--- src/rtl/flag_sequencer.sv ---
// Flag selector with frame-synchronous request queueing, timed auto-advance and a left-to-right wipe.
// color is registered (1 cycle after pix_x); requests are held one-deep until a frame_start in SHOW.
module flag_sequencer #(
    parameter int NUM_FLAGS    = 82,
    parameter int INIT_IDX     = 0,
    parameter int DWELL_FRAMES = 180,
    parameter int WIPE_STEP    = 32,
    parameter int H_ACTIVE     = 640
) (
    input  logic       clk,
    input  logic       rst_n,
    input  logic       frame_start,
    input  logic [9:0] pix_x,
    input  logic       video_active,
    input  logic       next,
    input  logic       prev,
    input  logic       auto_en,
    input  logic       load,
    input  logic [7:0] load_idx,
    input  logic [5:0] cur_color,
    input  logic [5:0] nxt_color,
    output logic [7:0] cur_sel,
    output logic [7:0] nxt_sel,
    output logic [5:0] color,
    output logic       busy,
    output logic [7:0] count
);

    typedef enum logic {SHOW, WIPE} state_t;
    typedef enum logic [1:0] {REQ_NONE, REQ_LOAD, REQ_NEXT, REQ_PREV} req_t;

    localparam logic [7:0]  NUM8       = 8'(NUM_FLAGS);
    localparam logic [7:0]  LAST_IDX   = 8'(NUM_FLAGS - 1);
    localparam logic [7:0]  INIT8      = 8'(INIT_IDX);
    localparam logic [10:0] STEP       = 11'(WIPE_STEP);
    localparam logic [10:0] HACT       = 11'(H_ACTIVE);
    localparam logic [11:0] DWELL_LAST = 12'(DWELL_FRAMES - 1);

    state_t      state, state_d;
    req_t        pend, pend_d;
    logic [7:0]  pend_idx, pend_idx_d;
    logic [7:0]  cur_d, nxt_d;
    logic [10:0] wipe_x, wipe_d, wipe_sum;
    logic [11:0] dwell, dwell_d;
    logic        busy_d;
    logic [7:0]  target;

    assign count = NUM8;

    // Target is resolved against the current selection at apply time, not at capture.
    always_comb begin
        target = cur_sel;
        case (pend)
            REQ_LOAD: target = pend_idx;
            REQ_NEXT: target = (cur_sel == LAST_IDX) ? 8'd0 : cur_sel + 8'd1;
            REQ_PREV: target = (cur_sel == 8'd0) ? LAST_IDX : cur_sel - 8'd1;
            default:  target = cur_sel;
        endcase
    end

    always_comb begin
        state_d    = state;
        pend_d     = pend;
        pend_idx_d = pend_idx;
        cur_d      = cur_sel;
        nxt_d      = nxt_sel;
        wipe_d     = wipe_x;
        dwell_d    = dwell;
        busy_d     = busy;
        wipe_sum   = wipe_x + STEP;

        if (frame_start) begin
            if (state == SHOW) begin
                if (pend != REQ_NONE) begin
                    pend_d = REQ_NONE;
                    if (target != cur_sel) begin
                        dwell_d = '0;
                        if (WIPE_STEP == 0) begin
                            cur_d = target;
                            nxt_d = target;
                        end else begin
                            nxt_d   = target;
                            wipe_d  = STEP;
                            state_d = WIPE;
                            busy_d  = 1'b1;
                        end
                    end
                end else if (auto_en) begin
                    if (dwell == DWELL_LAST) begin
                        pend_d = REQ_NEXT;
                    end else begin
                        dwell_d = dwell + 12'd1;
                    end
                end
            end else begin
                if (wipe_sum >= HACT) begin
                    cur_d   = nxt_sel;
                    wipe_d  = '0;
                    state_d = SHOW;
                    busy_d  = 1'b0;
                end else begin
                    wipe_d = wipe_sum;
                end
            end
        end

        if (!auto_en) begin
            dwell_d = '0;
        end

        // A fresh user request overrides whatever is pending, including an auto-advance.
        if (load) begin
            if (load_idx < NUM8) begin
                pend_d     = REQ_LOAD;
                pend_idx_d = load_idx;
            end
        end else if (next && !prev) begin
            pend_d = REQ_NEXT;
        end else if (prev && !next) begin
            pend_d = REQ_PREV;
        end
    end

    always_ff @(posedge clk or negedge rst_n) begin
        if (!rst_n) begin
            state    <= SHOW;
            pend     <= REQ_NONE;
            pend_idx <= '0;
            cur_sel  <= INIT8;
            nxt_sel  <= INIT8;
            wipe_x   <= '0;
            dwell    <= '0;
            busy     <= 1'b0;
        end else begin
            state    <= state_d;
            pend     <= pend_d;
            pend_idx <= pend_idx_d;
            cur_sel  <= cur_d;
            nxt_sel  <= nxt_d;
            wipe_x   <= wipe_d;
            dwell    <= dwell_d;
            busy     <= busy_d;
        end
    end

    always_ff @(posedge clk or negedge rst_n) begin
        if (!rst_n) begin
            color <= '0;
        end else if (!video_active) begin
            color <= '0;
        end else if (state == WIPE && {1'b0, pix_x} < wipe_x) begin
            color <= nxt_color;
        end else begin
            color <= cur_color;
        end
    end

endmodule
--- config.mk ---
export PLATFORM = asap7
export DESIGN_NAME = flag_sequencer
export DESIGN_NICKNAME = d
export VERILOG_FILES = /design/src/rtl/flag_sequencer.sv
export SDC_FILE = /design/constraint.sdc
export NUM_CORES = 1
export LEC_CHECK = 0
export ABC_AREA = 1
export BUFFER_PORTS_ARGS = -buffer_cell BUFx2_ASAP7_75t_R
export CAP_MARGIN = 30
export CORE_MARGIN = 1
export CORE_UTILIZATION = 58
export CORNER = TC
export CTS_CLUSTER_DIAMETER = 30
export DETAILED_ROUTE_END_ITERATION = 12
export PLACE_DENSITY = 0.79
export SLEW_MARGIN = 20
export SYNTH_ARGS = -nofsm -noshare
export SYNTH_HDL_FRONTEND = slang
export SYNTH_SLANG_ARGS = --single-unit
--- constraint.sdc ---
# times in ps, capacitances in fF
create_clock -name clk -period 500 [get_ports clk]
set_clock_uncertainty 20 [all_clocks]
set_input_delay 100 -clock clk [delete_from_list [all_inputs] [get_ports clk]]
set_output_delay 100 -clock clk [all_outputs]
set_load 2 [all_outputs]
==> flow_summary_export.csv, run 1 <==
group,metric,value,unit
placement,post_dp_cell_area,65.4,um2
worst_setup_path,crit_type,"flip-flop to flip-flop",
sta,fmax,2.15,GHz
sta,period_share,92.9,%
power_and_ir_drop,p_switching,0.349,mW
status,outcome,"completed",
floorplanning,initial_core_util,60.2,%
worst_setup_path,rrSetupSlack,36,ps
global_routing,grt_first_pass_wirelength,1.76,mm
sta,fin_setup_tns,0,ps
drt,drtPass1Iterations,2,
synth,synthesis.instances,471,
cts,h-tree-depth,2,
power_and_ir_drop,p_per_area,10400,mW/mm2
worst_setup_path,critPathMaxStageDelay,99,ps
global_routing,gr-usage-all-layers,8.94,%
placement,dp.cells,639,
cells_and_area,instances_no_fill,646,
placement,pre_cts_slack,41.2,ps
sta,drv_slew,0,
sta,slew_headroom,30.1,%
worst_setup_path,end_kind,"flip-flop",
sta,rsz0062_at_grt,"false",
cells_and_area,final_common_cell,"INVx1",
worst_setup_path,rr_endpoint,"dwell[6]",
min_path,whs_path_depth,1,
cts,cts_buffer_depth,2,
sta,setup_viol,0,
drt,drc_errors,0,
worst_setup_path,path_max_fanout,19,
cells_and_area,fin_nets,612,
min_path,hp-class,"flip-flop to flip-flop",
sta,hold_violations,0,
cts,cts_root_buffer,"BUFx2",
job,drv_cap,0,
worst_setup_path,cp_data_arrival_time,484,ps
worst_setup_path,path_common_cell,"OAI21x1",
power_and_ir_drop,p_sw_share,51.2,%
cts,cts_buffers,5,
synth,ys_seq_elements,51,
cts,cts_setup_buffers,0,
cts,clkLatencyLatePin,59,ps
cells_and_area,num_antenna_cells,0,
power_and_ir_drop,seqPwrFrac,26.7,%
min_path,hold_end,"busy",
drt,vias,4104,
placement,numPortBuffers,55,
synth,yosys_warnings,1,
global_routing,grt_start_max_net_pins,52,
cts,ctsResizeCount,0,
synth,syn_area,58.5,um2
cells_and_area,finalInstanceArea,65.9,um2
sta,min_period,464,ps
min_path,worstHoldStart,"busy",
worst_setup_path,r2r_cells,13,
worst_setup_path,path_cells,"NAND2x2 > NOR2x2 > AOI21x1 > NAND2x1 > NAND2x1 > AND2x2 > NOR2x1 > OAI21x1 > NOR2x2 > AOI21x1 > BUFx6f > OAI21x1 > OAI21x1",
drt,first_iter_violations,84,
sta,fin_ws,35.7,ps
drt,vias_per_cell,6.35,
floorplanning,die_area,145,um2
synth,synth_cell_types,38,
synth,avgSynthCellArea,0.124,um2
cts,cts_tree,"done",
power_and_ir_drop,power,0.682,mW
power_and_ir_drop,ir_drop,4.15,mV
placement,dp_hpwl,832,um
drt,wl_per_cell,1.60,um
global_routing,gr-total-overflow,0,
cts,cts.clk_slew.worst_paths,46,ps
cts,cts_hold_buf,0,
cells_and_area,mostFrequentLayoutCells,"70 x INVx1, 61 x BUFx2, 57 x NOR2x1, 54 x TIEHIx1, 51 x DFFASRHQNx1",
worst_setup_path,cp-start-kind,"flip-flop",
power_and_ir_drop,p_int,0.333,mW
worst_setup_path,timing.rr.start,"cur_sel[0]",
cells_and_area,drive_gt1_share,25.1,%
drt,ant_nets,0,
power_and_ir_drop,p_comb_share,66.1,%
worst_setup_path,cp.required,519,ps
power_and_ir_drop,clock_power_share,7.3,%
global_routing,grt_pass1_vias,3896,
cells_and_area,synthToLayoutAreaGrowth,12.7,%
synth,ys_seq_area_share,33.1,%
power_and_ir_drop,p_leak,45.4,nW
worst_setup_path,critPathSlowestCell,"DFFASRHQNx1",
floorplanning,core,97.1,um2
floorplanning,rows,36,
sta,worst_pin_slew,224,ps
floorplanning,fp.dieH,12.0,um
placement,gp_congestion,0.566,
floorplanning,pin_count,69,
drt,drt_wl_total,1.03,mm
cts,clock-sinks,51,
floorplanning,die_w,12.0,um
-- per-layer routing --
metal  wire length [um]  GRT usage (%)  up-vias
M3                  487           17.5      220
M6                    0              0        0
M4                  124           3.58       26
M2                  397           20.7     2225
M7                    0              0        -
M1                    -              -     1633
M5                   25           1.99        0
-- cells by family after synthesis --
family | Yosys count | synth area share [%]
AOI/OAI and AO/OA | 133 | 24.7
other | 2 | 0.150
and+or+nand+nor | 166 | 27.8
DFF | 51 | 33.1
xor gates and xnor gates | 12 | 3.32
buffers and inverters | 107 | 11.0
-- how the worst max path moves through the flow --
| stage | from | to |
|---|---|---|
| after global routing | cur_sel[2] | dwell[9] |
| after global placement | cur_sel[0] | dwell[10] |
| final | cur_sel[0] | dwell[6] |
| after detailed placement | cur_sel[0] | dwell[11] |
| after CTS | cur_sel[0] | dwell[9] |
| after floorplan | cur_sel[1] | dwell[3] |
-- cell usage after synthesis, drive strengths merged --
library cell	n	area [um2]
NAND2	53	5.04
OR2	1	0.0875
XOR2	12	1.94
OAI21	47	5.48
NOR2	63	5.86
AND3	10	0.875
AO21	41	3.60
DFFASRHQN	51	19.3
TIEHI	1	0.0437
OA211	7	0.816
OR5	1	0.117
AO22	1	0.131
AOI22	1	0.146
OR4	2	0.204
NAND3	11	1.76
AOI21	22	2.57
OA21	8	0.816
INV	79	3.64
AND4	1	0.102
OR3	6	0.525
OA22	3	0.437
OAI22	3	0.437
TIELO	1	0.0437
NOR3	1	0.160
BUF	28	2.78
AND2	17	1.49
-- cell type report --
type	instances	area [um2]
inverters	79	3.65
tie cells	59	2.58
clock buffers	6	0.437
fillers	559	31.2
multi-input cells	311	32.6
clock inverters	1	0.0729
repair buffers	67	5.12
flip-flops and latches	51	19.3
well taps	72	2.10
-- stage by stage --
step / hold slack, ps / util [%]
final: 33.9 / 67.9
after global routing: 29.4 / 67.9
after CTS: 32.8 / 67.9
after detailed placement: 36.9 / 67.3
after global placement: 36.6 / 67.3
after floorplan: 34.7 / -
-- flip-flops by register name (all words and copies together) (netlist names) --
name / count
busy: 1
color: 6
cur_sel: 8
dwell: 12
nxt_sel: 8
pend: 2
pend_idx: 8
state: 1
wipe_x: 5
-- critical path, delay by kind of cell, from the launching register on --
kind,cells,cell delay [ps]
simple gates,7,170
compound gates,5,111
flops,1,99
buf+inv,1,40
-- power by group through the flow --
stage	registers, mW	clock network (mW)	logic [mW]
after CTS	0.182	0.0503	0.451
after global placement	0.185	0	0.444
final	0.182	0.0496	0.451
after detailed placement	0.185	0	0.450
after floorplan	0.164	0	0.415
after global routing	0.184	0.0532	0.472
(Power assumes the default switching activity.)
==> run 2: changes to the inputs <==
- PLACE_DENSITY: 0.79 -> 0.85
==> flow_summary_export.csv, run 2 (synthesis results as in run 1) <==
group,metric,value,unit
sta,rsz0062_at_grt,"false",
floorplanning,initial_core_util,60.2,%
placement,gp_congestion,0.572,
drt,vias_per_cell,6.40,
placement,numPortBuffers,55,
floorplanning,die_area,145,um2
power_and_ir_drop,p_per_area,10500,mW/mm2
power_and_ir_drop,ir_drop,4.54,mV
worst_setup_path,crit_type,"flip-flop to flip-flop",
worst_setup_path,path_max_fanout,8,
floorplanning,die_w,12.0,um
drt,first_iter_violations,110,
cts,cts.clk_slew.worst_paths,50,ps
placement,dp_hpwl,830,um
job,drv_cap,0,
cts,cts_setup_buffers,0,
global_routing,gr-usage-all-layers,8.91,%
cells_and_area,num_antenna_cells,0,
status,outcome,"completed",
sta,whs,31.4,ps
cells_and_area,drive_gt1_share,24.4,%
sta,slew_headroom,31.1,%
drt,vias,4101,
drt,drt_wl_total,1.04,mm
sta,drv_slew,0,
cells_and_area,final_common_cell,"INVx1",
sta,hold_violations,0,
cells_and_area,largest_reg_flops,12,
cts,ctsResizeCount,0,
global_routing,gr-total-overflow,0,
sta,setup_viol,0,
global_routing,grt_first_pass_wirelength,1.74,mm
cts,cts_buffer_depth,2,
drt,drtPass1Iterations,4,
worst_setup_path,cp.required,524,ps
global_routing,grt_start_max_net_pins,52,
cells_and_area,fin_nets,606,
cts,cts_root_buffer,"BUFx2",
sta,fmax,2.16,GHz
floorplanning,pin_count,69,
worst_setup_path,cp_data_arrival_time,487,ps
worst_setup_path,cp-start-kind,"flip-flop",
drt,ant_nets,0,
sta,fin_setup_tns,0,ps
cells_and_area,synthToLayoutAreaGrowth,12.2,%
cells_and_area,regMostFlops,"dwell",
sta,min_period,464,ps
sta,worst_pin_slew,220,ps
worst_setup_path,end_kind,"flip-flop",
cts,cts_tree,"done",
power_and_ir_drop,p_leak,44.9,nW
floorplanning,fp.dieH,12.0,um
cts,clkLatencyLatePin,60,ps
sta,period_share,92.7,%
cts,cts_buffers,5,
cells_and_area,mostFrequentLayoutCells,"70 x INVx1, 60 x BUFx2, 57 x NOR2x1, 54 x TIEHIx1, 51 x DFFASRHQNx1",
drt,drc_errors,0,
global_routing,grt_pass1_vias,3872,
cts,clock-sinks,51,
drt,wl_per_cell,1.62,um
cts,h-tree-depth,2,
cts,cts_hold_buf,0,
floorplanning,core,97.1,um2
min_path,hp-class,"primary input to flip-flop",
floorplanning,rows,36,
run 2: worst paths after layout:
path | startpoint | to | slack [ps] | cells past startpoint
worst min register to register | dwell[10] | dwell[10] | 34 | 1
max in group asynchronous | rst_n | wipe_x[7] | 358 | 1
min in group asynchronous | rst_n | nxt_sel[5] | 58 | 1
worst max-delay path | cur_sel[1] | wipe_x[8] | 36 | 13
worst min-delay path | load_idx[2] | pend_idx[2] | 31 | 2
worst max register to register | cur_sel[1] | wipe_x[8] | 36 | 13
run 2: layout make-up:
type | instances | area (um2)
clock buffer | 6 | 0.569
clock inverter | 2 | 0.175
timing repair buffer | 61 | 4.59
tap | 72 | 2.10
sequential | 51 | 19.3
inverter | 79 | 3.65
fill | 525 | 31.5
multi-input combinational | 311 | 32.6
tie | 59 | 2.58
run 2: critical path, stage by stage, from the launching register on:
cell         delay [ps]
DFFASRHQNx1         106
NAND2x2              56
NOR2x2               24
AOI21x1              34
OAI21x1              30
INVx1                18
OAI21x1              12
NAND2x1              18
NAND2x1              16
NOR2x2               18
NAND2x1              15
OAI21x1              38
NOR2x1               23
NOR2x1               13
run 2: power breakdown:
part           switching [mW]  internal, mW
clock                  0.0410        0.0207
sequential             0.0478         0.137
combinational           0.264         0.176
run 2: stage by stage:
stage / std cells / setup WS, ps / util (%) / area [um2] / total power, mW
final: 641 / 36.3 / 67.6 / 65.6 / 0.687
after global routing: 641 / 19.8 / 67.6 / 65.6 / 0.713
after CTS: 641 / 41.3 / 67.6 / 65.6 / 0.686
after detailed placement: 633 / 48.4 / 66.8 / 64.9 / 0.627
after global placement: 633 / 53.7 / 66.8 / 64.9 / 0.619
after floorplan: 528 / 102 / - / 60.9 / 0.578
run 2: per-layer routing:
layer  wire, um  share of wire [%]  vias to the layer above  global-route usage, %
M1            -                  -                     1622                      -
M2          385                 37                     2218                   19.9
M3          509                 49                      230                   18.3
M4          113                 11                       31                   2.82
M5           30                2.9                        0                   2.47
M6            0                  0                        0                      0
M7            0                  0                        -                      0
==> run 3: changes to the inputs <==
- CORE_UTILIZATION: 58 -> 50
- PLACE_DENSITY: 0.85 -> 0.76
- TNS_END_PERCENT: unset -> 5
==> flow_summary_export.csv, run 3 (synthesis results as in run 1) <==
group,metric,value,unit
status,outcome,"completed",
placement,numPortBuffers,55,
worst_setup_path,r2r_cells,13,
cells_and_area,num_antenna_cells,0,
power_and_ir_drop,p_per_area,10400,mW/mm2
sta,worst_pin_slew,225,ps
floorplanning,fp.dieH,12.8,um
floorplanning,initial_core_util,51.7,%
cells_and_area,final_common_cell,"INVx1",
power_and_ir_drop,clock_power_share,8.5,%
drt,wl_m2,419,um
worst_setup_path,cp.required,521,ps
power_and_ir_drop,p_int,0.339,mW
cells_and_area,drive_gt1_share,24.8,%
power_and_ir_drop,p_switching,0.350,mW
power_and_ir_drop,seqPwrFrac,26.5,%
drt,drt_wl_total,1.05,mm
sta,setup_viol,0,
drt,wl_per_cell,1.62,um
cts,cts_tree,"done",
floorplanning,pin_count,69,
cts,cts_hold_buf,0,
power_and_ir_drop,power,0.689,mW
placement,gp_congestion,0.564,
worst_setup_path,critPathCapture,"dwell[7]",
floorplanning,die_area,164,um2
drt,ant_nets,0,
sta,whs,36.4,ps
cts,cts_buffers,5,
global_routing,grt_pass1_vias,3801,
worst_setup_path,rr_endpoint,"dwell[7]",
floorplanning,die_w,12.8,um
sta,rsz0062_at_grt,"false",
cts,cts.clk_slew.worst_paths,28,ps
cts,clock-sinks,51,
cts,cts_root_buffer,"BUFx4",
global_routing,gr-usage-all-layers,8.10,%
sta,fmax,2.16,GHz
worst_setup_path,timing.rr.start,"cur_sel[0]",
global_routing,gr-total-overflow,0,
sta,period_share,92.8,%
worst_setup_path,cp-start-kind,"flip-flop",
cts,cts_buffer_depth,2,
min_path,hp-class,"flip-flop to flip-flop",
power_and_ir_drop,p_leak,45.4,nW
sta,drv_slew,0,
sta,fin_setup_tns,0,ps
cells_and_area,mostFrequentLayoutCells,"70 x INVx1, 57 x NOR2x1, 56 x BUFx2, 54 x TIEHIx1, 51 x DFFASRHQNx1",
cells_and_area,largest_reg_flops,12,
drt,drc_errors,0,
cells_and_area,fin_nets,610,
drt,vias,4108,
cts,h-tree-depth,2,
sta,hold_violations,0,
power_and_ir_drop,p_comb_share,65.0,%
worst_setup_path,path_max_fanout,19,
cts,clkLatencyLatePin,59,ps
cells_and_area,regMostFlops,"dwell",
worst_setup_path,crit_type,"flip-flop to flip-flop",
cells_and_area,finalInstanceArea,66.0,um2
floorplanning,rows,39,
worst_setup_path,rrSetupSlack,36,ps
power_and_ir_drop,ir_drop,4.34,mV
job,drv_cap,0,
cts,ctsResizeCount,0,
cts,cts_setup_buffers,0,
floorplanning,core,113,um2
drt,wl_m4,114,um
drt,vias_per_cell,6.32,
worst_setup_path,cp_data_arrival_time,485,ps
sta,min_period,464,ps
drt,m3_wirelength,494,um
worst_setup_path,end_kind,"flip-flop",
global_routing,grt_start_max_net_pins,52,
placement,post_dp_cell_area,65.4,um2
drt,drtPass1Iterations,4,
global_routing,grt_first_pass_wirelength,1.75,mm
worst_setup_path,crit_path_start,"cur_sel[0]",
drt,first_iter_violations,84,
placement,dp_hpwl,845,um
sta,slew_headroom,29.8,%
cells_and_area,synthToLayoutAreaGrowth,13.0,%
power_and_ir_drop,p_sw_share,50.8,%
==> run 3: routing by layer <==
| metal | vias to the layer above | global-route usage (%) | part of all wire, % |
|---|---|---|---|
| M7 | - | 0 | 0 |
| M6 | 0 | 0 | 0 |
| M5 | 0 | 2.11 | 2.4 |
| M4 | 24 | 3.23 | 11 |
| M3 | 202 | 15.4 | 47 |
| M2 | 2253 | 19.1 | 40 |
| M1 | 1629 | - | - |
==> run 3: area by class of cell <==
type                       count  area, um2
clock inverter                 1     0.0729
sequential                    51       19.3
multi-input combinational    311       32.6
timing repair buffer          65       4.94
fill                         652       47.1
tap                           78       2.27
inverter                      79       3.65
tie                           59       2.58
clock buffer                   6      0.583
==> run 3: through the flow <==
step | setup WS, ps | util [%] | instances
after floorplan | 102 | - | 528
after detailed placement | 39.2 | 57.8 | 643
after global routing | 21.0 | 58.4 | 650
after CTS | 40.0 | 58.4 | 650
final | 36.2 | 58.4 | 650
after global placement | 42.7 | 57.8 | 643
==> run 3: worst min-delay path by stage <==
stage,slack (ps),from,end,depth (start not counted)
after global placement,37,dwell[10],dwell[10],1
after global routing,34,load_idx[0],pend_idx[0],2
after floorplan,35,dwell[10],dwell[10],1
after CTS,36,dwell[10],dwell[10],1
final,36,dwell[10],dwell[10],1
after detailed placement,37,dwell[10],dwell[10],1
==> run 3: power groups by stage <==
stage          sequential [mW]  clock [mW]  combinational, mW
2_1_floorplan            0.164           0              0.415
3_3_place_gp             0.185           0              0.441
3_5_place_dp             0.186           0              0.447
4_1_cts                  0.183      0.0593              0.449
5_1_grt                  0.186      0.0619              0.469
6_report                 0.183      0.0584              0.448
==> run 3: critical path: stages (launching register included) <==
cell and delay [ps]:
DFFASRHQNx1 94, NAND2x2 49, NOR2x2 22, AOI21x1 32, NAND2x1 17, NAND2x1 22, AND2x2 25, NOR2x1 18
OAI21x1 16, NOR2x2 19, AOI21x1 36, BUFx6f 38, OAI21x1 16, OAI21x1 10
